This design was run with modified .lib files in place of the original ASAP7 PDK's. Gate delays, capacitances and power were changed (see the excerpt below), so these are not the results of the original ASAP7. The PDK's .lef, .gds and wire RC files are unchanged.

[src/rtl/vga_sprite_engine.sv]
// vga_sprite_engine
//   Renders one frame per falling edge of iVSync into a pixel-write stream:
//   a full-screen background copied from a background ROM, an optional row of
//   decimal score digits taken from a digit sprite ROM, and a small square
//   mouse cursor. Every pixel takes one cycle; both ROMs have 1-cycle read
//   latency, so each write appears on oX/oY/oColor/oWriteEn one cycle after
//   the address that produced it.
//
// Ports
//   clk, iResetn         clock, asynchronous active-low reset
//   iVSync               falling edge (while idle) starts a frame
//   iScreenSel           screen select, latched at frame start
//   iScore               score, latched at frame start
//   iMouseX, iMouseY     cursor position, latched at frame start
//   oBgAddr / iBgData    background ROM address / data
//   oSprAddr, oSprDigit  digit ROM pixel address and digit select
//   iSprData             digit ROM data
//   oX, oY, oColor       pixel being written
//   oWriteEn             pixel write strobe
//   oBusy                frame in progress (BG, DIGITS, CURSOR)
//   oFrameDone           one-cycle pulse at frame end
module vga_sprite_engine #(
    parameter int SCREEN_W     = 320,
    parameter int SCREEN_H     = 240,
    parameter int COLOR_W      = 3,
    parameter int NUM_DIGITS   = 4,
    parameter int SCORE_W      = 14,
    parameter int SPR_W        = 18,
    parameter int SPR_H        = 18,
    parameter int DIGIT_X0     = 120,
    parameter int DIGIT_Y0     = 155,
    parameter int DIGIT_PITCH  = 17,
    parameter int CURSOR_SZ    = 4,
    parameter int CURSOR_COLOR = 0,
    parameter int TKEY         = 7,
    parameter int LZ_BLANK     = 1,
    parameter int SCORE_SCREEN = 3
) (
    input  logic               clk,
    input  logic               iResetn,
    input  logic               iVSync,
    input  logic [1:0]         iScreenSel,
    input  logic [SCORE_W-1:0] iScore,
    input  logic [8:0]         iMouseX,
    input  logic [7:0]         iMouseY,
    output logic [16:0]        oBgAddr,
    input  logic [COLOR_W-1:0] iBgData,
    output logic [9:0]         oSprAddr,
    output logic [3:0]         oSprDigit,
    input  logic [COLOR_W-1:0] iSprData,
    output logic [8:0]         oX,
    output logic [7:0]         oY,
    output logic [COLOR_W-1:0] oColor,
    output logic               oWriteEn,
    output logic               oBusy,
    output logic               oFrameDone
);

    localparam int          BG_LAST   = SCREEN_W * SCREEN_H - 1;
    localparam int          SPR_LAST  = SPR_W * SPR_H - 1;
    localparam int          DIG_IW    = (NUM_DIGITS > 1) ? $clog2(NUM_DIGITS) : 1;
    localparam int unsigned SCORE_MAX = 10 ** NUM_DIGITS - 1;

    typedef enum logic [2:0] {IDLE, BG, DIGITS, CURSOR, DONE} state_t;
    typedef enum logic [1:0] {SRC_BG, SRC_SPR, SRC_CUR} src_t;

    state_t state, state_nxt;

    // Frame-start capture
    logic                  vs_q;
    logic                  vs_fall;
    logic [1:0]            screen_q;
    logic [8:0]            mouse_x_q;
    logic [7:0]            mouse_y_q;
    logic [3:0]            digit_q [NUM_DIGITS];
    logic [NUM_DIGITS-1:0] blank_q;

    // Pixel scan counters
    logic [16:0]       bg_addr;
    logic [8:0]        bg_x;
    logic [7:0]        bg_y;
    logic [9:0]        spr_addr;
    logic [8:0]        spr_col;
    logic [7:0]        spr_row;
    logic [DIG_IW-1:0] dig_idx;
    logic [9:0]        dig_x0;
    logic [8:0]        cur_col;
    logic [7:0]        cur_row;

    // Write pipeline stage (aligned with ROM data)
    logic       pend_valid;
    src_t       pend_src;
    logic [8:0] pend_x;
    logic [7:0] pend_y;

    logic bg_last, spr_last, dig_last, cur_last;

    // Coordinates one bit wider than the outputs; the MSB is the sign.
    logic [9:0] spr_px, cur_px;
    logic [8:0] spr_py, cur_py;
    logic       spr_in, cur_in;

    // Saturated score split into decimal digits, MS first, plus leading-zero mask
    logic [3:0]            digit_c [NUM_DIGITS];
    logic [NUM_DIGITS-1:0] blank_c;

    always_comb begin : split_score
        int unsigned s;
        logic        lead;
        digit_c = '{default: '0};
        blank_c = '0;
        s       = 32'(iScore);
        if (s > SCORE_MAX) s = SCORE_MAX;
        lead = 1'b1;
        for (int unsigned k = 0; k < NUM_DIGITS; k++) begin
            digit_c[k] = 4'((s / (10 ** (NUM_DIGITS - 1 - k))) % 10);
            if (digit_c[k] != 4'd0) lead = 1'b0;
            blank_c[k] = (LZ_BLANK != 0) && lead && (k != NUM_DIGITS - 1);
        end
    end

    assign vs_fall  = vs_q & ~iVSync;
    assign bg_last  = (bg_addr == 17'(BG_LAST));
    assign spr_last = (spr_addr == 10'(SPR_LAST));
    assign dig_last = (dig_idx == DIG_IW'(NUM_DIGITS - 1));
    assign cur_last = (cur_col == 9'(CURSOR_SZ - 1)) && (cur_row == 8'(CURSOR_SZ - 1));

    assign spr_px = dig_x0 + {1'b0, spr_col};
    assign spr_py = 9'(DIGIT_Y0) + {1'b0, spr_row};
    assign spr_in = !spr_px[9] && (spr_px < 10'(SCREEN_W)) &&
                    !spr_py[8] && (spr_py < 9'(SCREEN_H));

    assign cur_px = {1'b0, mouse_x_q} + {1'b0, cur_col} - 10'd1;
    assign cur_py = {1'b0, mouse_y_q} + {1'b0, cur_row} - 9'd1;
    assign cur_in = !cur_px[9] && (cur_px < 10'(SCREEN_W)) &&
                    !cur_py[8] && (cur_py < 9'(SCREEN_H));

    // State register
    always_ff @(posedge clk or negedge iResetn) begin
        if (!iResetn) state <= IDLE;
        else          state <= state_nxt;
    end

    // Next state and state-decoded outputs
    always_comb begin
        state_nxt  = state;
        oBusy      = 1'b0;
        oFrameDone = 1'b0;
        oSprDigit  = '0;
        case (state)
            IDLE: begin
                if (vs_fall) state_nxt = BG;
            end
            BG: begin
                oBusy = 1'b1;
                if (bg_last)
                    state_nxt = (screen_q == 2'(SCORE_SCREEN)) ? DIGITS : CURSOR;
            end
            DIGITS: begin
                oBusy     = 1'b1;
                oSprDigit = digit_q[dig_idx];
                if (spr_last && dig_last) state_nxt = CURSOR;
            end
            CURSOR: begin
                oBusy = 1'b1;
                if (cur_last) state_nxt = DONE;
            end
            DONE: begin
                oFrameDone = 1'b1;
                state_nxt  = IDLE;
            end
            default: state_nxt = IDLE;
        endcase
    end

    // Datapath: capture, scan counters, write pipeline.
    // Each state returns its counters to zero on its last pixel, so the
    // next frame (or an aborted one after reset) always starts from zero.
    always_ff @(posedge clk or negedge iResetn) begin
        if (!iResetn) begin
            vs_q       <= 1'b1;
            screen_q   <= '0;
            mouse_x_q  <= '0;
            mouse_y_q  <= '0;
            digit_q    <= '{default: '0};
            blank_q    <= '0;
            bg_addr    <= '0;
            bg_x       <= '0;
            bg_y       <= '0;
            spr_addr   <= '0;
            spr_col    <= '0;
            spr_row    <= '0;
            dig_idx    <= '0;
            dig_x0     <= '0;
            cur_col    <= '0;
            cur_row    <= '0;
            pend_valid <= 1'b0;
            pend_src   <= SRC_BG;
            pend_x     <= '0;
            pend_y     <= '0;
        end else begin
            vs_q       <= iVSync;
            pend_valid <= 1'b0;
            case (state)
                IDLE: begin
                    if (vs_fall) begin
                        screen_q  <= iScreenSel;
                        mouse_x_q <= iMouseX;
                        mouse_y_q <= iMouseY;
                        digit_q   <= digit_c;
                        blank_q   <= blank_c;
                        dig_x0    <= 10'(DIGIT_X0);
                    end
                end
                BG: begin
                    pend_valid <= 1'b1;
                    pend_src   <= SRC_BG;
                    pend_x     <= bg_x;
                    pend_y     <= bg_y;
                    if (bg_last) begin
                        bg_addr <= '0;
                        bg_x    <= '0;
                        bg_y    <= '0;
                    end else begin
                        bg_addr <= bg_addr + 17'd1;
                        if (bg_x == 9'(SCREEN_W - 1)) begin
                            bg_x <= '0;
                            bg_y <= bg_y + 8'd1;
                        end else begin
                            bg_x <= bg_x + 9'd1;
                        end
                    end
                end
                DIGITS: begin
                    // Blanked digits still scan their sprite but never write.
                    pend_valid <= !blank_q[dig_idx] && spr_in;
                    pend_src   <= SRC_SPR;
                    pend_x     <= spr_px[8:0];
                    pend_y     <= spr_py[7:0];
                    if (spr_last) begin
                        spr_addr <= '0;
                        spr_col  <= '0;
                        spr_row  <= '0;
                        dig_x0   <= dig_x0 + 10'(DIGIT_PITCH);
                        dig_idx  <= dig_last ? '0 : dig_idx + DIG_IW'(1);
                    end else begin
                        spr_addr <= spr_addr + 10'd1;
                        if (spr_col == 9'(SPR_W - 1)) begin
                            spr_col <= '0;
                            spr_row <= spr_row + 8'd1;
                        end else begin
                            spr_col <= spr_col + 9'd1;
                        end
                    end
                end
                CURSOR: begin
                    pend_valid <= cur_in;
                    pend_src   <= SRC_CUR;
                    pend_x     <= cur_px[8:0];
                    pend_y     <= cur_py[7:0];
                    if (cur_col == 9'(CURSOR_SZ - 1)) begin
                        cur_col <= '0;
                        cur_row <= cur_last ? '0 : cur_row + 8'd1;
                    end else begin
                        cur_col <= cur_col + 9'd1;
                    end
                end
                default: ;
            endcase
        end
    end

    // ROM data arrives with the pending write, so colour and the
    // transparency test are taken combinationally from the ROM outputs.
    always_comb begin
        oColor = '0;
        if (pend_valid) begin
            case (pend_src)
                SRC_BG:  oColor = iBgData;
                SRC_SPR: oColor = iSprData;
                default: oColor = COLOR_W'(CURSOR_COLOR);
            endcase
        end
    end

    assign oWriteEn = pend_valid && !((pend_src == SRC_SPR) && (iSprData == COLOR_W'(TKEY)));
    assign oBgAddr  = bg_addr;
    assign oSprAddr = spr_addr;
    assign oX       = pend_x;
    assign oY       = pend_y;

endmodule

[config.mk]
export PLATFORM = asap7
export DESIGN_NAME = vga_sprite_engine
export DESIGN_NICKNAME = d
export VERILOG_FILES = /design/src/rtl/vga_sprite_engine.sv
export SDC_FILE = /design/constraint.sdc
export NUM_CORES = 1
export LEC_CHECK = 0
export BUFFER_PORTS_ARGS = -buffer_cell BUFx3_ASAP7_75t_R
export CAP_MARGIN = 30
export CELL_PAD_IN_SITES_DETAIL_PLACEMENT = 0
export CELL_PAD_IN_SITES_GLOBAL_PLACEMENT = 2
export CORE_ASPECT_RATIO = 0.6
export CORE_MARGIN = 1
export CORE_UTILIZATION = 45
export CORNER = TC
export DETAILED_ROUTE_END_ITERATION = 8
export HOLD_SLACK_MARGIN = 8.0
export PLACE_DENSITY_LB_ADDON = 0.1
export SLEW_MARGIN = 0
export SYNTH_ARGS = -nofsm -noshare
export SYNTH_HDL_FRONTEND = slang
export SYNTH_SLANG_ARGS = --single-unit
export TC_NLDM_LIB_FILES = /design/modified/asap7sc7p5t_AO_RVT_TT_nldm_211120.lib /design/modified/asap7sc7p5t_INVBUF_RVT_TT_nldm_220122.lib /design/modified/asap7sc7p5t_OA_RVT_TT_nldm_211120.lib /design/modified/asap7sc7p5t_SIMPLE_RVT_TT_nldm_211120.lib /design/modified/asap7sc7p5t_SEQ_RVT_TT_nldm_220123.lib
[constraint.sdc]
# times in ps, capacitances in fF
create_clock -name clk -period 1660 [get_ports clk]
set_input_delay 83 -clock clk [delete_from_list [all_inputs] [get_ports clk]]
set_output_delay 83 -clock clk [all_outputs]
set_load 10 [all_outputs]
[asap7_excerpts/config.mk]
# Some lines of asap7/config.mk
# The design's config.mk overrides what is set with ?=.
export DONT_USE_CELLS          = *x1p*_ASAP7* *xp*_ASAP7*
export DONT_USE_CELLS          += SDF* ICG*
export IO_PLACER_H             ?= M4
export IO_PLACER_V             ?= M5
export MIN_ROUTING_LAYER       ?= M2
export MIN_CLK_ROUTING_LAYER   ?= M4
export MAX_ROUTING_LAYER       ?= M7
[asap7_excerpts/tech.lef]
# Some lines of asap7/lef/asap7_tech_1x_201209.lef
LAYER M1
  TYPE ROUTING ;
  DIRECTION VERTICAL ;
  PITCH 0.036 ;
  WIDTH 0.018 ;
END M1
LAYER M2
  TYPE ROUTING ;
  DIRECTION HORIZONTAL ;
  WIDTH 0.018 ;
  PITCH 0.045 0.036 ;
END M2
LAYER M3
  TYPE ROUTING ;
  DIRECTION VERTICAL ;
  PITCH 0.036 ;
  WIDTH 0.018 ;
END M3
LAYER M4
  TYPE ROUTING ;
  DIRECTION HORIZONTAL ;
  PITCH 0.048 ;
  WIDTH 0.024 ;
END M4
LAYER M5
  TYPE ROUTING ;
  DIRECTION VERTICAL ;
  PITCH 0.048 ;
  WIDTH 0.024 ;
END M5
LAYER M6
  TYPE ROUTING ;
  DIRECTION HORIZONTAL ;
  PITCH 0.064 ;
  WIDTH 0.032 ;
END M6
LAYER M7
  TYPE ROUTING ;
  DIRECTION VERTICAL ;
  PITCH 0.064 ;
  WIDTH 0.032 ;
  TYPE ROUTING ;
  DIRECTION VERTICAL ;
END M7
# Some lines of asap7/lef/asap7sc7p5t_28_R_1x_220121a.lef
SITE asap7sc7p5t
  CLASS CORE ;
  SIZE 0.054 BY 0.270 ;
END asap7sc7p5t
[asap7_excerpts/setRC.tcl]
# Some lines of asap7/setRC.tcl
# kohm/um and fF/um, for estimates until the routed wires are extracted.
set_layer_rc -layer M2 -resistance 4.62311E-02 -capacitance 1.84542E-01
set_layer_rc -layer M3 -resistance 3.63251E-02 -capacitance 1.53955E-01
set_layer_rc -layer M4 -resistance 2.03083E-02 -capacitance 1.89434E-01
set_layer_rc -layer M5 -resistance 1.93005E-02 -capacitance 1.71593E-01
set_layer_rc -layer M6 -resistance 1.18619E-02 -capacitance 1.76146E-01
set_layer_rc -layer M7 -resistance 1.25311E-02 -capacitance 1.47030E-01
set_wire_rc -signal -resistance 3.23151E-02 -capacitance 1.73323E-01
set_wire_rc -clock -resistance 5.13971E-02 -capacitance 1.44549E-01
[asap7_excerpts/modified/cells.lib]
/* modified .lib (not the original values) */
/* An excerpt, not the whole library; the values are the modified ones that the flow read. Cells:
   for some kinds of gate, the type with the most instances after synthesis of the first run. Some
   cells of the worst setup path after synthesis of the first run are included. Some of that path's
   arcs have their delay table, with only the index points near the path's slews and loads. Where
   several tables fit an arc's edges, the slowest sets its delay; tables that set no delay on this
   path are left out. The other tables are samples, cut to their first index points. All files have
   the units and conditions of the first. Other cells, attributes and tables are omitted. */
/* /design/modified/asap7sc7p5t_AO_RVT_TT_nldm_211120.lib (modified) */
library (asap7sc7p5t_AO_RVT_TT_nldm_211120) {
  delay_model : table_lookup;
  capacitive_load_unit (1,ff);
  leakage_power_unit : "1pW";
  time_unit : "1ps";
  voltage_unit : "1V";
  input_threshold_pct_fall : 50;
  input_threshold_pct_rise : 50;
  nom_voltage : 0.7;
  output_threshold_pct_fall : 50;
  output_threshold_pct_rise : 50;
  slew_lower_threshold_pct_fall : 10;
  slew_lower_threshold_pct_rise : 10;
  slew_upper_threshold_pct_fall : 90;
  slew_upper_threshold_pct_rise : 90;
  lu_table_template (delay_template_7x7_x1) {
    variable_1 : input_net_transition;
    variable_2 : total_output_net_capacitance;
  }
  power_lut_template (power_template_7x7_x1) {
    variable_1 : input_transition_time;
    variable_2 : total_output_net_capacitance;
  }
  cell (AO21x1_ASAP7_75t_R) {
    area : 0.08748;
    leakage_power () {
      value : 84.9331;
    }
    pin (Y) {
      direction : output;
      function : "(A1 * A2) + (B)";
      internal_power () {
        related_pin : "B";
        when : "(!A1 * !A2)";
        rise_power (power_template_7x7_x1) {
          index_1 ("5, 10");
          index_2 ("0.72, 1.44, 2.88");
          values ( \
            "0.164747, 0.171355, 0.176765", \
            "0.157967, 0.164201, 0.16981" \
          );
        }
      }
    }
    pin (A1) {
      direction : input;
      capacitance : 0.583826;
      rise_capacitance : 0.583826;
      fall_capacitance : 0.574853;
    }
    pin (A2) {
      direction : input;
      capacitance : 0.598521;
      rise_capacitance : 0.598521;
      fall_capacitance : 0.59809;
    }
    pin (B) {
      direction : input;
      capacitance : 0.599274;
      rise_capacitance : 0.592735;
      fall_capacitance : 0.599274;
    }
  }
  cell (AO32x2_ASAP7_75t_R) {
    area : 0.13122;
    pin (Y) {
      direction : output;
      function : "(A1 * A2 * A3) + (B1 * B2)";
      timing () {
        related_pin : "A2";
        timing_sense : positive_unate;
        timing_type : combinational;
        when : "(A1 * A3 * !B1 * !B2)";
        cell_rise (delay_template_7x7_x1) {
          index_1 ("10, 20");
          index_2 ("1.44, 2.88, 5.76");
          values ( \
            "39.3972, 45.0505, 54.4812", \
            "42.6496, 48.3037, 57.717" \
          );
        }
      }
    }
    pin (A1) {
      direction : input;
      capacitance : 0.533819;
      rise_capacitance : 0.529125;
      fall_capacitance : 0.533819;
    }
    pin (A2) {
      direction : input;
      capacitance : 0.437489;
      rise_capacitance : 0.437489;
      fall_capacitance : 0.434085;
    }
    pin (A3) {
      direction : input;
      capacitance : 0.487195;
      rise_capacitance : 0.487195;
      fall_capacitance : 0.483618;
    }
    pin (B1) {
      direction : input;
      capacitance : 0.466687;
      rise_capacitance : 0.466687;
      fall_capacitance : 0.466645;
    }
    pin (B2) {
      direction : input;
      capacitance : 0.421411;
      rise_capacitance : 0.421411;
      fall_capacitance : 0.416034;
    }
  }
}
/* /design/modified/asap7sc7p5t_INVBUF_RVT_TT_nldm_220122.lib (modified) */
library (asap7sc7p5t_INVBUF_RVT_TT_nldm_211120) {
  lu_table_template (delay_template_7x7_x1) {
    variable_1 : input_net_transition;
    variable_2 : total_output_net_capacitance;
  }
  cell (BUFx2_ASAP7_75t_R) {
    area : 0.0729;
    leakage_power () {
      value : 61.3917;
    }
    pin (Y) {
      direction : output;
      function : "A";
    }
    pin (A) {
      direction : input;
      capacitance : 0.646478;
      rise_capacitance : 0.646478;
      fall_capacitance : 0.646418;
    }
  }
  cell (BUFx6f_ASAP7_75t_R) {
    area : 0.1458;
    pin (Y) {
      direction : output;
      function : "A";
      timing () {
        related_pin : "A";
        timing_sense : positive_unate;
        timing_type : combinational;
        cell_fall (delay_template_7x7_x1) {
          index_1 ("10, 20, 40");
          index_2 ("2.88, 5.76, 11.52");
          values ( \
            "13.4412, 15.1515, 18.0147", \
            "16.1579, 17.844, 20.7075", \
            "20.728, 22.4977, 25.4608" \
          );
        }
      }
    }
    pin (A) {
      direction : input;
      capacitance : 1.45547;
      rise_capacitance : 1.45404;
      fall_capacitance : 1.45547;
    }
  }
  cell (INVx1_ASAP7_75t_R) {
    area : 0.04374;
    leakage_power () {
      value : 25.0678;
    }
    pin (Y) {
      direction : output;
      function : "!A";
      timing () {
        related_pin : "A";
        timing_sense : negative_unate;
        timing_type : combinational;
        cell_rise (delay_template_7x7_x1) {
          index_1 ("5, 10");
          index_2 ("0.72, 1.44");
          values ( \
            "8.70301, 12.4", \
            "10.9612, 14.636" \
          );
        }
      }
    }
    pin (A) {
      direction : input;
      capacitance : 0.663323;
      rise_capacitance : 0.663323;
      fall_capacitance : 0.663022;
    }
  }
}
/* /design/modified/asap7sc7p5t_OA_RVT_TT_nldm_211120.lib (modified) */
library (asap7sc7p5t_OA_RVT_TT_nldm_211120) {
  lu_table_template (delay_template_7x7_x1) {
    variable_1 : input_net_transition;
    variable_2 : total_output_net_capacitance;
  }
  cell (OA21x2_ASAP7_75t_R) {
    area : 0.10206;
    leakage_power () {
      value : 67.5724;
    }
    pin (Y) {
      direction : output;
      function : "(A1 * B) + (A2 * B)";
      timing () {
        related_pin : "A1";
        timing_sense : positive_unate;
        timing_type : combinational;
        cell_rise (delay_template_7x7_x1) {
          index_1 ("5, 10");
          index_2 ("1.44, 2.88, 5.76");
          values ( \
            "16.6176, 19.523, 24.5659", \
            "17.8158, 20.7193, 25.7559" \
          );
        }
      }
    }
    pin (A1) {
      direction : input;
      capacitance : 0.599059;
      rise_capacitance : 0.590917;
      fall_capacitance : 0.599059;
    }
    pin (A2) {
      direction : input;
      capacitance : 0.631682;
      rise_capacitance : 0.630638;
      fall_capacitance : 0.631682;
    }
    pin (B) {
      direction : input;
      capacitance : 0.618466;
      rise_capacitance : 0.618466;
      fall_capacitance : 0.61032;
    }
  }
}
/* /design/modified/asap7sc7p5t_SIMPLE_RVT_TT_nldm_211120.lib (modified) */
library (asap7sc7p5t_SIMPLE_RVT_TT_nldm_211120) {
  lu_table_template (delay_template_7x7_x1) {
    variable_1 : input_net_transition;
    variable_2 : total_output_net_capacitance;
  }
  power_lut_template (power_template_7x7_x1) {
    variable_1 : input_transition_time;
    variable_2 : total_output_net_capacitance;
  }
  cell (AND2x2_ASAP7_75t_R) {
    area : 0.08748;
    leakage_power () {
      value : 115.335;
    }
    pin (Y) {
      direction : output;
      function : "(A * B)";
    }
    pin (A) {
      direction : input;
      capacitance : 0.492993;
      rise_capacitance : 0.492993;
      fall_capacitance : 0.479505;
    }
    pin (B) {
      direction : input;
      capacitance : 0.536848;
      rise_capacitance : 0.536546;
      fall_capacitance : 0.536848;
    }
  }
  cell (AND4x2_ASAP7_75t_R) {
    area : 0.11664;
    pin (Y) {
      direction : output;
      function : "(A * B * C * D)";
      timing () {
        related_pin : "D";
        timing_sense : positive_unate;
        timing_type : combinational;
        cell_rise (delay_template_7x7_x1) {
          index_1 ("10, 20");
          index_2 ("1.44, 2.88, 5.76");
          values ( \
            "42.6849, 48.1707, 57.0634", \
            "44.5171, 50.0149, 58.912" \
          );
        }
      }
    }
    pin (A) {
      direction : input;
      capacitance : 0.605984;
      rise_capacitance : 0.604997;
      fall_capacitance : 0.605984;
    }
    pin (B) {
      direction : input;
      capacitance : 0.562178;
      rise_capacitance : 0.562178;
      fall_capacitance : 0.551026;
    }
    pin (C) {
      direction : input;
      capacitance : 0.559657;
      rise_capacitance : 0.559657;
      fall_capacitance : 0.547163;
    }
    pin (D) {
      direction : input;
      capacitance : 0.577132;
      rise_capacitance : 0.577132;
      fall_capacitance : 0.564191;
    }
  }
  cell (MAJx2_ASAP7_75t_R) {
    area : 0.13122;
    leakage_power () {
      value : 116.018;
    }
    pin (Y) {
      direction : output;
      function : "(A * B) + (A * C) + (B * C)";
      timing () {
        related_pin : "A";
        timing_sense : positive_unate;
        timing_type : combinational;
        cell_rise (delay_template_7x7_x1) {
          index_1 ("5, 10, 20");
          index_2 ("1.44, 2.88, 5.76");
          values ( \
            "21.1523, 24.9057, 31.2787", \
            "22.5922, 26.3381, 32.7108", \
            "25.7495, 29.4808, 35.8528" \
          );
        }
      }
    }
    pin (A) {
      direction : input;
      capacitance : 0.627499;
      rise_capacitance : 0.627117;
      fall_capacitance : 0.627499;
    }
    pin (B) {
      direction : input;
      capacitance : 1.1841;
      rise_capacitance : 1.17471;
      fall_capacitance : 1.1841;
    }
    pin (C) {
      direction : input;
      capacitance : 1.00696;
      rise_capacitance : 1.00696;
      fall_capacitance : 1.00609;
    }
  }
  cell (NAND2x1_ASAP7_75t_R) {
    area : 0.08748;
    leakage_power () {
      value : 48.3548;
    }
    pin (Y) {
      direction : output;
      function : "(!A) + (!B)";
    }
    pin (A) {
      direction : input;
      capacitance : 1.11891;
      rise_capacitance : 1.11891;
      fall_capacitance : 1.07799;
    }
    pin (B) {
      direction : input;
      capacitance : 1.11907;
      rise_capacitance : 1.11739;
      fall_capacitance : 1.11907;
    }
  }
  cell (NAND2x2_ASAP7_75t_R) {
    area : 0.1458;
    pin (Y) {
      direction : output;
      function : "(!A) + (!B)";
      timing () {
        related_pin : "B";
        timing_sense : negative_unate;
        timing_type : combinational;
        cell_rise (delay_template_7x7_x1) {
          index_1 ("20, 40");
          index_2 ("2.88, 5.76");
          values ( \
            "23.3486, 31.4659", \
            "31.252, 41.5133" \
          );
        }
      }
    }
    pin (A) {
      direction : input;
      capacitance : 2.17192;
      rise_capacitance : 2.17192;
      fall_capacitance : 2.08772;
    }
    pin (B) {
      direction : input;
      capacitance : 2.30466;
      rise_capacitance : 2.3031;
      fall_capacitance : 2.30466;
    }
  }
  cell (NOR2x1_ASAP7_75t_R) {
    area : 0.08748;
    leakage_power () {
      value : 52.5202;
    }
    pin (Y) {
      direction : output;
      function : "(!A * !B)";
      timing () {
        related_pin : "B";
        timing_sense : negative_unate;
        timing_type : combinational;
        cell_rise (delay_template_7x7_x1) {
          index_1 ("10, 20");
          index_2 ("0.72, 1.44");
          values ( \
            "9.61632, 12.6021", \
            "12.1551, 15.6669" \
          );
        }
      }
    }
    pin (A) {
      direction : input;
      capacitance : 1.05143;
      rise_capacitance : 1.01193;
      fall_capacitance : 1.05143;
    }
    pin (B) {
      direction : input;
      capacitance : 1.06804;
      rise_capacitance : 1.06804;
      fall_capacitance : 1.06545;
    }
  }
  cell (OR3x1_ASAP7_75t_R) {
    area : 0.08748;
    leakage_power () {
      value : 44.4539;
    }
    pin (Y) {
      direction : output;
      function : "(A) + (B) + (C)";
    }
    pin (A) {
      direction : input;
      capacitance : 0.567849;
      rise_capacitance : 0.567849;
      fall_capacitance : 0.565836;
    }
    pin (B) {
      direction : input;
      capacitance : 0.53094;
      rise_capacitance : 0.520073;
      fall_capacitance : 0.53094;
    }
    pin (C) {
      direction : input;
      capacitance : 0.531214;
      rise_capacitance : 0.519334;
      fall_capacitance : 0.531214;
    }
  }
  cell (OR4x2_ASAP7_75t_R) {
    area : 0.11664;
    pin (Y) {
      direction : output;
      function : "(A) + (B) + (C) + (D)";
      timing () {
        related_pin : "D";
        timing_sense : positive_unate;
        timing_type : combinational;
        cell_fall (delay_template_7x7_x1) {
          index_1 ("10, 20");
          index_2 ("1.44, 2.88, 5.76");
          values ( \
            "56.7111, 62.4658, 71.5057", \
            "58.9824, 64.7189, 73.776" \
          );
        }
      }
    }
    pin (A) {
      direction : input;
      capacitance : 0.570482;
      rise_capacitance : 0.570482;
      fall_capacitance : 0.569508;
    }
    pin (B) {
      direction : input;
      capacitance : 0.529514;
      rise_capacitance : 0.518264;
      fall_capacitance : 0.529514;
    }
    pin (C) {
      direction : input;
      capacitance : 0.526391;
      rise_capacitance : 0.515467;
      fall_capacitance : 0.526391;
    }
    pin (D) {
      direction : input;
      capacitance : 0.543108;
      rise_capacitance : 0.531298;
      fall_capacitance : 0.543108;
    }
  }
  cell (TIEHIx1_ASAP7_75t_R) {
    area : 0.04374;
    leakage_power () {
      value : 0.657625;
    }
    pin (H) {
      direction : output;
      function : "1";
    }
  }
  cell (XNOR2x2_ASAP7_75t_R) {
    area : 0.16038;
    leakage_power () {
      value : 101.711;
    }
    pin (Y) {
      direction : output;
      function : "(A * B) + (!A * !B)";
      timing () {
        related_pin : "A";
        timing_sense : negative_unate;
        timing_type : combinational;
        when : "!B";
        cell_fall (delay_template_7x7_x1) {
          index_1 ("20, 40");
          index_2 ("1.44, 2.88");
          values ( \
            "35.4561, 38.7825", \
            "39.7443, 43.0751" \
          );
        }
      }
      internal_power () {
        related_pin : "B";
        when : "!A";
        rise_power (power_template_7x7_x1) {
          index_1 ("5, 10, 20");
          index_2 ("1.44, 2.88, 5.76");
          values ( \
            "0.724743, 0.736343, 0.747742", \
            "0.718883, 0.730003, 0.740984", \
            "0.710255, 0.721374, 0.73298" \
          );
        }
      }
    }
    pin (A) {
      direction : input;
      capacitance : 1.06019;
      rise_capacitance : 1.05555;
      fall_capacitance : 1.06019;
    }
    pin (B) {
      direction : input;
      capacitance : 1.02498;
      rise_capacitance : 1.02498;
      fall_capacitance : 0.910989;
    }
  }
}
/* /design/modified/asap7sc7p5t_SEQ_RVT_TT_nldm_220123.lib (modified) */
library (asap7sc7p5t_SEQ_RVT_TT_nldm_220123) {
  lu_table_template (delay_template_7x7) {
    variable_1 : input_net_transition;
    variable_2 : total_output_net_capacitance;
  }
  power_lut_template (passive_power_template_7x1) {
    variable_1 : input_transition_time;
  }
  cell (DFFASRHQNx1_ASAP7_75t_R) {
    area : 0.37908;
    leakage_power () {
      value : 164.476;
    }
    pin (QN) {
      direction : output;
      function : "IQN";
      timing () {
        related_pin : "CLK";
        timing_sense : non_unate;
        timing_type : rising_edge;
        cell_rise (delay_template_7x7) {
          index_1 ("5, 10, 20");
          index_2 ("0.72, 1.44");
          values ( \
            "60.0046, 66.0729", \
            "62.0225, 68.0889", \
            "65.9483, 72.0349" \
          );
        }
      }
    }
    pin (CLK) {
      direction : input;
      capacitance : 0.573995;
      rise_capacitance : 0.573995;
      fall_capacitance : 0.571759;
      internal_power () {
        when : "(!D * !RESETN * !SETN * !QN)";
        rise_power (passive_power_template_7x1) {
          index_1 ("5, 10, 20");
          values ( \
            "0.427222, 0.422573, 0.414765" \
          );
        }
      }
    }
    pin (D) {
      direction : input;
      capacitance : 0.696482;
      rise_capacitance : 0.696482;
      fall_capacitance : 0.692856;
    }
    pin (RESETN) {
      direction : input;
      capacitance : 0.91734;
      rise_capacitance : 0.91734;
      fall_capacitance : 0.914282;
    }
    pin (SETN) {
      direction : input;
      capacitance : 1.33852;
      rise_capacitance : 1.33578;
      fall_capacitance : 1.33852;
    }
    ff (IQN,IQNN) {
      clear : "!SETN";
      clocked_on : "CLK";
      next_state : "!D";
      preset : "!RESETN";
    }
  }
}
(results with the modified .lib)
# The excerpt's cells in the synthesized netlist of the first run
[synth_cell_usage]
columns = ["cell", "count", "total_area_um2"]
rows = [
  ["DFFASRHQNx1", 152, 57.620],
  ["INVx1", 113, 4.943],
  ["AO21x1", 111, 9.710],
  ["NAND2x1", 86, 7.523],
  ["XNOR2x2", 75, 12.028],
  ["AND2x2", 71, 6.211],
  ["NOR2x1", 62, 5.424],
  ["OR3x1", 61, 5.336],
  ["BUFx2", 58, 4.228],
  ["OA21x2", 57, 5.817],
  ["MAJx2", 14, 1.837],
  ["BUFx6f", 6, 0.875],
  ["NAND2x2", 4, 0.583],
  ["AND4x2", 3, 0.350],
  ["AO32x2", 1, 0.131],
  ["OR4x2", 1, 0.117],
  ["TIEHIx1", 1, 0.044],
  ["types not in the excerpt (41)", 424, 51.846],
  ["total", 1300, 174.625],
]

# Cell delays on the worst setup path before layout of the first run
# OpenSTA, ideal clock, no wires.
[synth_launch]
kind = "input to register"
input_arrival_ps = 83.0
[synth_arcs]
columns = ["cell", "arc", "edges", "in_slew_ps", "load_fF", "arc_delay_ps"]
rows = [
  ["BUFx6f", "A -> Y", "rise -> rise", 0.0, 6.82, 12.3],
  ["AND4x2", "D -> Y", "rise -> rise", 10.9, 4.12, 52.1],
  ["OR3x2", "C -> Y", "rise -> rise", 33.4, 3.75, 36.9],
  ["XNOR2x2", "A -> Y", "rise -> fall", 24.8, 0.55, 34.4],
  ["AND3x1", "C -> Y", "fall -> fall", 8.4, 0.53, 18.3],
  ["OR4x1", "C -> Y", "fall -> fall", 8.7, 4.27, 64.4],
  ["AO22x2", "A2 -> Y", "fall -> fall", 45.9, 4.47, 57.8],
  ["NAND2x2", "B -> Y", "fall -> rise", 29.8, 5.63, 35.9],
  ["NAND2x2", "B -> Y", "rise -> fall", 69.1, 4.96, 36.0],
  ["AO22x2", "B2 -> Y", "fall -> fall", 43.8, 3.12, 55.6],
  ["OR2x2", "B -> Y", "fall -> fall", 23.9, 1.46, 34.8],
  ["BUFx6f", "A -> Y", "fall -> fall", 14.0, 7.71, 17.2],
  ["OR4x2", "D -> Y", "fall -> fall", 10.2, 3.11, 63.3],
  ["NAND3x2", "C -> Y", "fall -> rise", 28.7, 3.95, 39.2],
  ["OR3x2", "A -> Y", "rise -> rise", 46.0, 4.05, 38.9],
  ["AO21x1", "B -> Y", "rise -> rise", 27.4, 0.56, 26.3],
  ["AND4x2", "B -> Y", "rise -> rise", 13.8, 3.04, 48.0],
  ["XNOR2x2", "B -> Y", "rise -> fall", 28.0, 1.70, 37.2],
  ["NOR2x1", "B -> Y", "fall -> rise", 12.2, 0.44, 9.0],
  ["AO32x2", "A2 -> Y", "rise -> rise", 12.6, 0.70, 37.3],
]
[synth_path_end]
arrival_ps = 837.7
t_required_ps = 1629.8
slack_ps = 792.1

(results with the modified .lib)
==> results.md, run 1 <==
- After detailed routing, the M3 layer carries 1550 um of wire.
- The final weighted congestion in routability-driven placement is 0.573.
- The core area is 384 um2.
- The worst-case register-to-register setup slack is 886 ps.
- The post-synthesis sequential element count is 152.
- The detailed router placed 13,000 vias in this run.
- The total routed wire length on the M2 layer is 1870 um.
- The initialized floorplan defines 56 standard-cell rows.
- The via count of the first global-routing pass is 11,000.
- The power density relative to cell area is 3100 nW/um2.
- Max-cap violations in this run came to 0.
- The number of slew-limit violations in the final report came to 28.
- STA classifies the critical path startpoint as an input port.
- The residual antenna-violating net count after detailed routing is 0.
- Ranked by total cell area, the synthesized netlist is headed by DFFASRHQNx1 33%, XNOR2x2 6.9%, AO21x1 5.6%.
- The worst clock skew is 11.5 ps.
- The cell type with the highest aggregate area in the netlist is DFFASRHQNx1.
- The clock buffer count from CTS is 17.
- TritonCTS built the clock tree.
- The transition time at the pin with the least slew margin is 345 ps.
- The total track usage is 9.94%.
- The final setup TNS is 0 ps.
- The mean area per synthesized cell is 0.134 um2.
- The pre-CTS worst setup slack is 672 ps.
- The starting utilization of the core area is 45.5%.
- The run finished, with violations left.
- The later pin in the worst-skew pair is clocked with a latency of 69 ps.
- For this design, the sink count on the clock tree is 152.
- The global-route wire length before repair is 6050 um.
- The worst-case clock buffer depth is 2.
- The pin count of the biggest net entering global routing is 96.
- The floorplan step set the die height to 17.3 um.
- Of the available clock period, the critical path in the final layout requires 55.9%.
- The synthesized area is 175 um2.
- After detailed routing, the total wire length is 3940 um.
- At the worst endpoint, the required time is 1697 ps.
- The M3 layer usage reported by global route is 15.1%.
- The highest-utilization routing layer at the global route stage is M2.
- For the finished layout, the period the worst path requires is 927 ps.
- Global routing used 29.0% of the available M2 tracks.
- In this run the tightest slew margin relative to its limit is -7.84%.
- STA classifies the critical path endpoint as a register.
- The floorplan step defined a die boundary enclosing 473 um2.
- Before antenna repair, the detailed router went through 4 iterations.
- The number of buffers added for setup after CTS is 0.
- The highest achievable clock rate is 1080 MHz.
- The path type of the worst setup path is input port to register.
- The final number of hold-violating endpoints is 0.
- The M4 wire length is 441 um.
- The final reports fail on slew limit.
- Of the cells placed in the final design, the portion with a size suffix greater than 1 is 33.2%.
- The total overflow left after global routing is 0.
- The count of cell types in the netlist is 58.
- The worst-path maximum fanout is 18.
- Global routing used 3.58% of the available M4 tracks.
- The post-DP HPWL is 3000 um.
- In this run, post-CTS repair resized a total of 0 instances.
- Setup repair after global routing left no endpoint under its margin.
- The master cell of the clock root buffer is BUFx8.
- The library cells used most frequently in the layout, excluding fill and tap cells, are 152 x DFFASRHQNx1, 152 x TIEHIx1, 113 x INVx1, 111 x AO21x1, 97 x BUFx3.
- Summed over all cells, the static leakage comes to 0.0830 uW.
- The violation count after the first detailed-routing iteration is 390.
- Summing the sequential cell areas from Yosys gives 33.0% of the chip area.
- The worst reg2reg path depth is 8.
- Buffers inserted to repair hold after CTS numbered 0.
- 96 I/O pins were placed.
- The path class of the tightest hold or removal check is input port to asynchronous set/reset pin.
- The endpoint identified for the worst register-to-register timing path is bg_y[7]$_DFFE_PN0P_.
- The antenna diode count is 0.
- At the end of the flow the core is filled with cells to 51.3%.
- For the worst setup path, the data arrival time is 965 ps.
- Setup violations remaining at the end of the flow were counted as 0.
- The routed via count divided by cell count is 7.84.
- The clock transition time at the flip-flop clock pins of the worst setup and hold paths is 11 ps.
- Relative to the synthesized area, the layout overhead comes to 12.8%.
- Buffers placed on the I/O ports in this run total 95.
- The share of the synthesized area in the top cell type is 33.0%.
- The detail-routed net length per standard cell is 2.38 um.
- The reg-to-reg critical path startpoint is state[1]$_DFFE_PN0P_.
- The final-stage net count is 1,558.
- In the synthesized netlist the async set-or-reset flop fraction comes to 100%.
- The CTS H-tree depth is 4.
- After technology mapping, the gate count stands at 1,300.
- The most used flip-flop cell after synthesis is DFFASRHQNx1.
- For this run, the number of Yosys warnings is 1.
- The least setup slack across all paths after layout is 733 ps.
- The die is 27.4 um wide.
- The number of DRC violations after detailed routing is 0.
- VDD sags by at most 1140 uV.
-- registers in the layout, indices dropped and copies added (netlist names), 10 cells and up --
| register | count |
|---|---|
| digit_q | 16 |
| oBgAddr | 17 |
| dig_x0 | 10 |
| oSprAddr | 10 |
-- worst max-delay path, cell delays in order --
cell	delay (ps)
BUFx3	24
INVx2	39
AND4x1	80
OAI21x1	34
NAND3x2	66
OA211x2	34
AO21x1	46
AO31x2	98
XNOR2x1	36
AO31x2	43
OA21x2	33
XNOR2x1	53
NOR2x2	30
OR4x1	57
AO32x1	46
AOI211x1	43
NAND2x1	40
NOR3x1	23
AO32x2	42
-- report_power, final --
| group | total (uW) | internal (uW) | switching (uW) |
|---|---|---|---|
| clock network | 172 | 112 | 59.5 |
| registers | 174 | 158 | 16.3 |
| logic | 265 | 134 | 130 |
| total | 611 | 404 | 206 |
-- cells in the mapped netlist (all sizes together) (10+ instances only) --
master / instances
AND4: 31
AO21: 112
AO22: 10
XNOR2: 77
DFFASRHQN: 152
AND2: 73
OA21: 57
XOR2: 24
OR2: 47
MAJ: 14
AND3: 52
AND5: 12
OA211: 34
NAND2: 90
INV: 118
BUF: 66
OR4: 30
OAI21: 39
OR3: 65
AO32: 16
AOI21: 31
FA: 13
NOR2: 64
-- final cells by class --
| class | instances | area, um2 |
|---|---|---|
| Tie cell | 152 | 6.65 |
| Multi-Input combinational cell | 963 | 106 |
| Tap cell | 141 | 4.11 |
| Sequential cell | 152 | 57.6 |
| Clock buffer | 24 | 6.95 |
| Timing Repair Buffer | 99 | 9.03 |
| Clock inverter | 8 | 0.948 |
| Inverter | 118 | 5.23 |
| Fill cell | 2066 | 187 |
-- routing by layer --
metal	vias to the layer above	share of wire [%]
M1	4767	-
M2	7369	48
M3	775	39
M4	86	11
M5	0	1.8
M6	0	0
M7	-	0
-- kinds of logic (layout without fill, tap and decap cells) --
kind of cell             count (synthesis)  after routing  synth area share, %
XOR/XNOR                               101            101                 9.29
adder cells (fa/ha/maj)                 27             27                 2.57
flip-flops                             152            152                 33.0
other                                    1            152               0.0250
AO/OA/AOI/OAI                          351            351                 22.9
buffers and inverters                  184            249                 6.04
AND/OR/NAND/NOR                        484            484                 26.2
-- stage by stage --
stage | std cells | power, uW | hold slack (ps) | area [um2]
after floorplan | 1451 | 409 | 51.8 | 181
after global placement | 1624 | 440 | 66.7 | 189
after detailed placement | 1624 | 440 | 65.9 | 189
after CTS | 1656 | 612 | 15.1 | 197
after global routing | 1657 | 627 | 14.4 | 197
final | 1657 | 611 | 13.6 | 197
-- how the worst max path moves through the flow --
stage               start                      to  slack (ps)
4_1_cts        iScore[10]  blank_q[2]$_DFFE_PN0P_         738
6_report       iScore[13]  blank_q[2]$_DFFE_PN0P_         733
2_1_floorplan  iScore[10]  blank_q[2]$_DFFE_PN0P_         792
5_1_grt        iScore[10]  blank_q[2]$_DFFE_PN0P_         706
3_5_place_dp   iScore[10]  blank_q[2]$_DFFE_PN0P_         672
3_3_place_gp   iScore[10]  blank_q[2]$_DFFE_PN0P_         682
Power figures use the tool's default switching activity.
==> run 2, diff against run 1 <==
Settings changed: CORE_UTILIZATION 45 to 38.
Clock period 1660 ps to 850 ps, I/O delays scaled along.
(results with the modified .lib)
==> run 2 against run 1 <==
Against the previous run: the run now ends clean; sequential power up 95%; critical path depth up 2; setup slack worse by 680 ps; sequential share of layout area down 0.84 points; global-route usage down 0.82 points; cell count up 5.1%; via count up 2.7%; routed wire length up 6.7%; largest power group unchanged; highest routed layer unchanged.
==> results.md, run 2 (synthesis gave the netlist of run 1 again) <==
- The final-stage net count is 1,630 (+4.6%).
- The number of search-and-repair iterations in the first detailed-routing pass is 4 (unchanged).
- The clock latency of the later-clocked register in the worst-skew pair was 70 ps (+2 ps).
- In this run the most used layer during global routing was M2.
- The tree is rooted in a BUFx8.
- The area of the die is 552 um2 (+17%).
- The total setup violations reported at the end of the flow is 0 (unchanged).
- The stage delay of the slowest cell on the critical path is 60 ps (-38 ps).
- The worst hold slack came to 10.8 ps (-2.72 ps).
- In this run the critical register-to-register path is launched from cur_row[2]$_DFFE_PN0P_.
- The violation count after the first detailed-routing iteration came to 371 (-4.9%).
- The worst reg2reg path depth came to 16 (+8).
- The category of the worst setup path capture point is a register.
- The highest achievable clock rate is 1260 MHz.
- The max-slew headroom at the worst pin is 25.1% (+33 points).
- The clock buffer count from CTS came to 17 (unchanged).
- The number of max-capacitance violations reported was 0 (unchanged).
- The antenna diode count was 0 (unchanged).
- The final setup TNS is 0 ps (unchanged).
- The number of slew-limit violations in the final report is 0 (-100%).
- The detail-routed net length per standard cell is 2.41 um (+1.6%).
- The transition time at the pin with the least slew margin came to 240 ps (-105 ps).
- The flow ran to the end, and the final reports show no timing, DRC or antenna violations.
- The final number of hold-violating endpoints was 0 (unchanged).
- In this run the critical register-to-register path is captured at pend_valid$_DFF_PN0_.
- The final standard cell count with taps included and fillers excluded is 1,741 (+5.1%).
- The pin count of the biggest net entering global routing was 88 (-8.3%).
- The number of placement rows is 61 (+8.9%).
- The core area came to 455 um2 (+19%).
- By startpoint and endpoint, the worst setup path is classified as input port to register.
- The count of buffer and inverter cells on the critical path is 3 (+1).
- In the finished design, the share of the clock period the worst path needs comes to 93.4%.
- The timing endpoint of the critical path is blank_q[2]$_DFFE_PN0P_.
- The number of buffers added for setup after CTS came to 0 (unchanged).
- The width of the chip was 29.7 um (+8.2%).
- The worst-path maximum fanout is 11 (-7).
- The switching power was 409 uW (+98%).
- The critical path starts at iScore[10].
- The global-route wire length before repair is 6390 um (+5.7%).
- The number of cells after detailed placement is 1,679 (+3.4%).
- The via count of the first global-routing pass is 11,500 (+3.7%).
- Relative to the synthesized area, the layout overhead comes to 16.1%.
- The global-route M4 utilization came to 3.17% (-0.41 points).
- The cell area after layout was 203 um2 (+2.9%).
- The routed via count divided by cell count is 7.66 (-2.3%).
- The clock transition time at the flip-flop clock pins of the worst setup and hold paths is 11 ps (about the same).
- The total leakage power was 0.0862 uW (+3.8%).
- The kind of cell with the highest combined delay on the critical path is simple AND/OR/NAND/NOR gates.
- The cell repeated most along the worst path is BUFx3.
- The signal on the critical path passes through BUFx3 -> OR3x2 -> AO31x2 -> OR2x2 -> NAND3x2 -> BUFx3 -> OA211x2 -> AO21x1 -> AOI221x1 -> NAND3x1 -> AND2x2 -> OA21x2 -> BUFx3 -> AND3x1 -> AO21x1 -> AND2x4 -> AO32x1 -> AOI211x1 -> NAND2x1 -> NOR3x1 -> AO32x2.
- The residual antenna-violating net count after detailed routing came to 0 (unchanged).
- The type of the worst min-delay path is input port to asynchronous set/reset pin.
- The number of DRC violations after detailed routing is 0 (unchanged).
- The worst-case clock buffer depth came to 2 (unchanged).
- The part of the total power dissipated in sequential elements is 27.9% (-0.6 points).
- The die height is 18.6 um (+7.8%).
- The data arrival time of the critical path came to 848 ps (-117 ps).
- The remaining global-route overflow is 0 (unchanged).
- The worst-case register-to-register setup slack is 217 ps (-669 ps).
- The clock tree from TritonCTS is done.
- The proportion of layout cells with a drive suffix above 1 came to 36.3% (+3.0 points).
- The number of clock sinks came to 152 (unchanged).
- The number of placed I/O pins is 96 (unchanged).
- The worst clock skew is 10.6 ps (-0.869 ps).
- The number of cells on the critical path is 21 (+2).
- The total wire length after detailed routing is 4200 um (+6.7%).
- The final weighted congestion in routability-driven placement is 0.596 (+3.9%).
- The internal portion of total power was 808 uW (+100%).
- The share of the core filled with cells was 44.5% (-6.8 points).
- In the layout the commonest cells are 152 x DFFASRHQNx1, 152 x TIEHIx1, 139 x BUFx3, 113 x INVx1, 111 x AO21x1.
- The highest ir drop seen on vdd came to 2130 uV (+87%).
- The global-route M2 utilization is 26.4% (-2.7 points).
- The total track usage is 9.12% (-0.82 points).
- Setup repair after global routing left no endpoint under its margin.
- The CTS H-tree depth is 4 (unchanged).
- The power density relative to cell area is 6000 nW/um2 (+94%).
- The post-DP HPWL is 3220 um (+7.2%).
- The final critical-path required period is 794 ps.
- The M3 layer usage reported by global route came to 13.8% (-1.3 points).
- The switching share of total power came to 33.6% (-0.15 points).
- The total via count after detailed routing is 13,300 (+2.7%).
- STA classifies the critical path startpoint as an input port.
- The clock share of power is 27.8% (-0.3 points).
- The port buffer count is 95 (unchanged).
- The area after detailed placement was 193 um2 (+2.2%).
- The combinational cell fraction of total power was 44.3% (+0.9 points).
- The flip-flop count of the largest register, all copies and words added is 17 (unchanged).
- The starting utilization of the core area came to 38.3% (-7.2 points).
- The slowest stage of the critical path is the NAND3x1 cell.
- The required time at the worst-slack endpoint was 904 ps (-793 ps).
==> run 2: changes by cell type in the layout (fill, tap and decap cells not counted), sizes merged <==
cell / change
CKINVDC: -1
INV: +1
BUF: +72
==> run 2: power by group through the flow <==
stage / Clock (uW) / Sequential, uW / Combinational, uW
finish: 338 / 340 / 539
detailed placement: 0 / 344 / 535
global route: 350 / 342 / 560
global placement: 0 / 344 / 536
CTS: 342 / 340 / 540
floorplan: 0 / 338 / 459
==> run 2: how the worst min path moves through the flow <==
| stage | startpoint | endpoint | slack [ps] | depth (start not counted) |
|---|---|---|---|---|
| 6_report | iResetn | dig_x0[4]$_DFFE_PN0P_ | 11 | 4 |
| 5_1_grt | iMouseY[0] | mouse_y_q[0]$_DFFE_PN0P_ | 11 | 3 |
| 4_1_cts | iMouseX[0] | mouse_x_q[0]$_DFFE_PN0P_ | 9 | 3 |
| 3_5_place_dp | iVSync | vs_q$_DFF_PN1_ | 45 | 1 |
| 3_3_place_gp | iVSync | vs_q$_DFF_PN1_ | 45 | 1 |
| 2_1_floorplan | iResetn | vs_q$_DFF_PN1_ | 11 | 0 |
==> run 2: what timing repair did <==
action                    in CTS  in global routing
hold buffers                  30                  0
resized for setup              0                  0
hold endpoints to repair      84                  0
==> run 2: final cells by class <==
type,instances,area [um2]
Fill cell,2374,253
Multi-Input combinational cell,963,106
Sequential cell,152,57.6
Timing Repair Buffer,171,14.6
Clock buffer,24,7.04
Tie cell,152,6.65
Inverter,118,5.23
Tap cell,153,4.46
Clock inverter,8,0.729
==> run 2: per-stage QoR <==
step                      setup slack, ps  power (uW)
final                                56.1        1220
after global routing                 36.8        1250
after CTS                            66.6        1220
after detailed placement            -1.65         878
after global placement             -0.380         880
after floorplan                      22.6         798
==> run 2: routing by layer <==
metal	wire length (um)	up-vias
M1	-	4910
M2	2080	7610
M3	1630	721
M4	394	101
M5	97	0
M6	0	0
M7	0	-
==> run 2: worst reg2reg max path, stage delays in order, from the launching register on <==
cell,delay [ps]
DFFASRHQNx1,102
XOR2x2,42
AO21x1,31
AO32x1,44
INVx1,19
FAx1,19
INVx1,24
FAx1,21
INVx1,24
FAx1,37
FAx1,39
XNOR2x2,39
XNOR2x2,27
XNOR2x2,34
OR4x1,49
AND5x1,32
OR3x1,40
==> run 3, diff against run 2 <==
--- a/config.mk
+++ b/config.mk
@@ -6,4 +6,5 @@
 export NUM_CORES = 1
 export LEC_CHECK = 0
+export ABC_AREA = 1
 export BUFFER_PORTS_ARGS = -buffer_cell BUFx3_ASAP7_75t_R
 export CAP_MARGIN = 30
@@ -12,5 +13,5 @@
 export CORE_ASPECT_RATIO = 0.6
 export CORE_MARGIN = 1
-export CORE_UTILIZATION = 38
+export CORE_UTILIZATION = 37
 export CORNER = TC
 export DETAILED_ROUTE_END_ITERATION = 8
==> constraint.sdc (replaced) <==
# times in ps, capacitances in fF
create_clock -name clk -period 850 [get_ports clk]
set_input_delay 42.5 -clock clk [delete_from_list [all_inputs] [get_ports clk]]
set_output_delay 42.5 -clock clk [all_outputs]
set_load 2 [all_outputs]
(results with the modified .lib)
==> run 3 against run 2 <==
Against the previous run: core utilization grew 0.57 points; final area down 4.3%; die area is 4.0% lower; clock power down 3%; routed wire length is 13% lower; count of clock-buffer cells in the layout down 4; critical path type unchanged.
==> results.md, run 3 <==
- The run finished with clean final reports.
- The commonest cells after synthesis are 239 x INVx1, 176 x NOR2x1, 152 x DFFASRHQNx1.
- The count of buffer and inverter cells on the critical path is 1 (-2).
- The data arrival time of the critical path is 813 ps (-34 ps).
- The port buffer count came to 95 (unchanged).
- The proportion of layout cells with a drive suffix above 1 is 28.4% (-7.8 points).
- The master cell of the clock root buffer is BUFx8.
- The share of the yosys chip area belonging to registers is 35.4% (+2.4 points).
- The worst-path maximum fanout is 7 (-4).
- The residual antenna-violating net count after detailed routing was 0 (unchanged).
- The number of fill cells is 2,294 (-3.4%).
- The worst clock skew came to 9.01 ps (-1.59 ps).
- The via count of the first global-routing pass is 10,600 (-7.9%).
- The core area is 430 um2 (-5.5%).
- The cell with the biggest individual delay on the critical path is XOR2x2.
- The share of the clock period used by the worst path after layout is 91.7% (-1.7 points).
- The CTS H-tree depth is 4 (unchanged).
- The remaining global-route overflow is 0 (unchanged).
- The adder-cell share of the synthesized area is 1.79% (-0.78 points).
- The xor-xnor portion of the synthesized cell area came to 11.2% (+1.9 points).
- The cell area after layout is 194 um2 (-4.3%).
- The final setup TNS is 0 ps (unchanged).
- By instance count, the leading cell after synthesis is INVx1.
- The highest achievable clock rate is 1280 MHz (+1.9%).
- The flip-flop cell with the highest count after synthesis is DFFASRHQNx1.
- The simple-gate area share of the yosys netlist is 22.8% (-3.4 points).
- The pin count of the biggest net entering global routing is 57 (-35%).
- The share of flip-flops with an asynchronous set or reset after synthesis is 100% (unchanged).
- The library cell used most frequently in the layout, excluding fill and tap cells, is INVx1.
- STA classifies the critical path startpoint as an input port.
- The number of clock sinks is 152 (unchanged).
- After synthesis, the largest family of logic cells by area is simple AND/OR/NAND/NOR gates.
- STA classifies the critical path endpoint as a register.
- The stage delay of the slowest cell on the critical path is 38 ps (-22 ps).
- The M4 wire length is 273 um (-31%).
- The worst hold slack is 11.9 ps (+1.11 ps).
- The highest ir drop seen on vdd is 5890 uV (+180%).
- The cell that appears most often on the critical path is OAI21x1.
- The total routed wire length on the M2 layer is 1820 um (-13%).
- The total wire length after detailed routing came to 3670 um (-13%).
- Setup repair after global routing left no endpoint under its margin.
- The number of warnings printed during yosys synthesis came to 1 (unchanged).
- The required time at the worst-slack endpoint was 884 ps (-20 ps).
- The flip-flop count of the largest register, all copies and words added is 17 (unchanged).
- The starting utilization of the core area is 37.8% (-0.55 points).
- The final number of hold-violating endpoints is 0 (unchanged).
- The total via count after detailed routing was 11,700 (-12%).
- The max-slew headroom at the worst pin is 28.1% (+3.0 points).
- The number of slew-limit violations in the final report is 0 (unchanged).
- The total setup violations reported at the end of the flow is 0 (unchanged).
- The clock transition time at the flip-flop clock pins of the worst setup and hold paths is 12 ps (about the same).
- The cell type with the highest aggregate area in the netlist is DFFASRHQNx1.
- The area after detailed placement is 183 um2 (-5.3%).
- The routed via count divided by cell count was 6.78 (-11%).
- The fraction of the mapped netlist area in compound gates was 21.1% (-1.7 points).
- The detail-routed net length per standard cell was 2.12 um (-12%).
- The violation count after the first detailed-routing iteration was 280 (-25%).
- The final critical-path required period is 779 ps (-14.5 ps).
- The width of the chip is 29.1 um (-2.1%).
- The mean area per synthesized cell is 0.129 um2 (-4.3%).
- The synthesized area came to 163 um2 (-6.9%).
- The transition time at the pin with the least slew margin was 230 ps (-9.58 ps).
- The path type of the worst setup path is input port to register.
- The clock latency of the later-clocked register in the worst-skew pair is 68 ps (-3 ps).
- In the layout the commonest cells are 239 x INVx1, 176 x NOR2x1, 152 x DFFASRHQNx1, 152 x TIEHIx1, 116 x BUFx3.
- The number of placed I/O pins is 96 (unchanged).
- Yosys attributes the largest share of cell area to DFFASRHQNx1 35%, NOR2x1 9.5%, XOR2x2 9.4%.
- The power density relative to cell area is 11,600 nW/um2 (+94%).
- The final weighted congestion in routability-driven placement was 0.544 (-8.7%).
- The number of standard cells after synthesis is 1,265 (-2.7%).
- The number of placement rows is 59 (-3.3%).
- The share of the core filled with cells is 45.1% (+0.57 points).
- The antenna diode count is 0 (unchanged).
- The number of DRC violations after detailed routing is 0 (unchanged).
- The clock tree from TritonCTS is done.
- The post-DP HPWL is 2880 um (-10%).
- The area of the die is 530 um2 (-4.0%).
- The type of the worst min-delay path is input port to register.
- The die height is 18.2 um (-2.0%).
- The final-stage net count was 1,624 (-0.37%).
- The kind of cell with the highest combined delay on the critical path is compound AO/OA/AOI/OAI gates.
- The count of cell types in the netlist is 41 (-29%).
- The global-route wire length before repair was 5720 um (-10%).
- The routed wire length on M3 is 1480 um (-8.8%).
- From synthesis to final layout, the design area changed by 19.3%.
- The share of the synthesized area in the top cell type is 35.4% (+2.4 points).
- The total leakage power is 0.0737 uW (-15%).
- The number of max-capacitance violations reported was 0 (unchanged).
- The worst-case clock buffer depth is 2 (unchanged).
- The total track usage is 8.62% (-0.50 points).
- The clock buffer count from CTS is 17 (unchanged).
- The post-synthesis sequential element count is 152 (unchanged).
- The number of search-and-repair iterations in the first detailed-routing pass was 3 (-1).
-- run 3: cell types whose count changed in the layout (fill, tap and decap cells not counted), moves of 25 or more --
cell	delta
XOR2x2	+71
OA211x2	-25
NAND2x1	-35
OR2x2	-44
OA21x2	+25
OR3x1	-41
XNOR2x2	-58
AND3x1	+29
OAI21x1	+35
NOR2x1	+114
INVx1	+126
AND2x2	-41
OR4x1	-27
-- run 3: final cells by class --
class | instances | area (um2) | area share (%)
timing repair buffer | 158 | 13.7 | 7.05
tap | 148 | 4.32 | 2.22
multi-input combinational | 847 | 92.5 | 47.7
tie | 152 | 6.65 | 3.43
clock inverter | 12 | 2.68 | 1.38
clock buffer | 20 | 5.93 | 3.06
inverter | 241 | 10.6 | 5.45
sequential | 152 | 57.6 | 29.7
-- run 3: timing repair --
item,4_1_cts,5_1_grt
hold buffers,39,0
setup buffers,0,0
hold endpoints to repair,66,0
gates resized for setup,0,0
setup endpoints to repair,0,0
-- run 3: cell families (layout without fill, tap and decap cells) --
logic type | after synthesis | count (layout)
AOI/OAI and AO/OA | 316 | 316
and+or+nand+nor | 403 | 403
xor gates and xnor gates | 113 | 113
buffers and inverters | 265 | 431
adders and majority gates | 15 | 15
DFF | 152 | 152
other | 1 | 152
-- run 3: through the flow --
step / std cells / total power (uW) / setup WS, ps
floorplan: 1416 / 1750 / 21.0
global placement: 1658 / 1940 / 18.2
detailed placement: 1659 / 1940 / 8.78
CTS: 1730 / 2270 / 73.2
global route: 1730 / 2340 / 39.0
finish: 1730 / 2260 / 70.6
-- run 3: worst paths after layout --
path / from / to / slack [ps] / cells after the start
worst min-delay path: iVSync / vs_q$_DFF_PN1_ / 12 / 4
min in group asynchronous: iResetn / vs_q$_DFF_PN1_ / 17 / 5
worst min register to register: digit_q[6]$_DFFE_PN0P_ / digit_q[6]$_DFFE_PN0P_ / 64 / 1
worst max register to register: cur_row[1]$_DFFE_PN0P_ / pend_valid$_DFF_PN0_ / 220 / 16
worst max-delay path: iScore[7] / blank_q[2]$_DFFE_PN0P_ / 71 / 33
max in group asynchronous: iResetn / oBgAddr[7]$_DFFE_PN0P_ / 729 / 5
-- run 3: metal layers --
metal  share of wire, %  global-route usage, %  vias to the layer above
M7                    0                      0                        -
M4                  7.4                   2.31                       89
M3                   40                   14.1                      482
M2                   49                   24.5                     6624
M6                    0                      0                        0
M5                  2.6                   1.91                        0
M1                    -                      -                     4543
-- run 3: power by group --
group / internal [uW] / leakage, uW / switching, uW / total, uW
clock: 197 / 0.00512 / 130 / 327
sequential: 440 / 0.0139 / 72.2 / 513
combinational: 732 / 0.0546 / 688 / 1420
-- run 3: worst register-to-register path: cells and delay by family (launching register included) --
family	cells	stage delay (ps)
buf+inv	4	83
compound gates	3	107
xor+xnor	1	47
flops	1	96
simple gates	4	118
fa+ha+maj	4	154
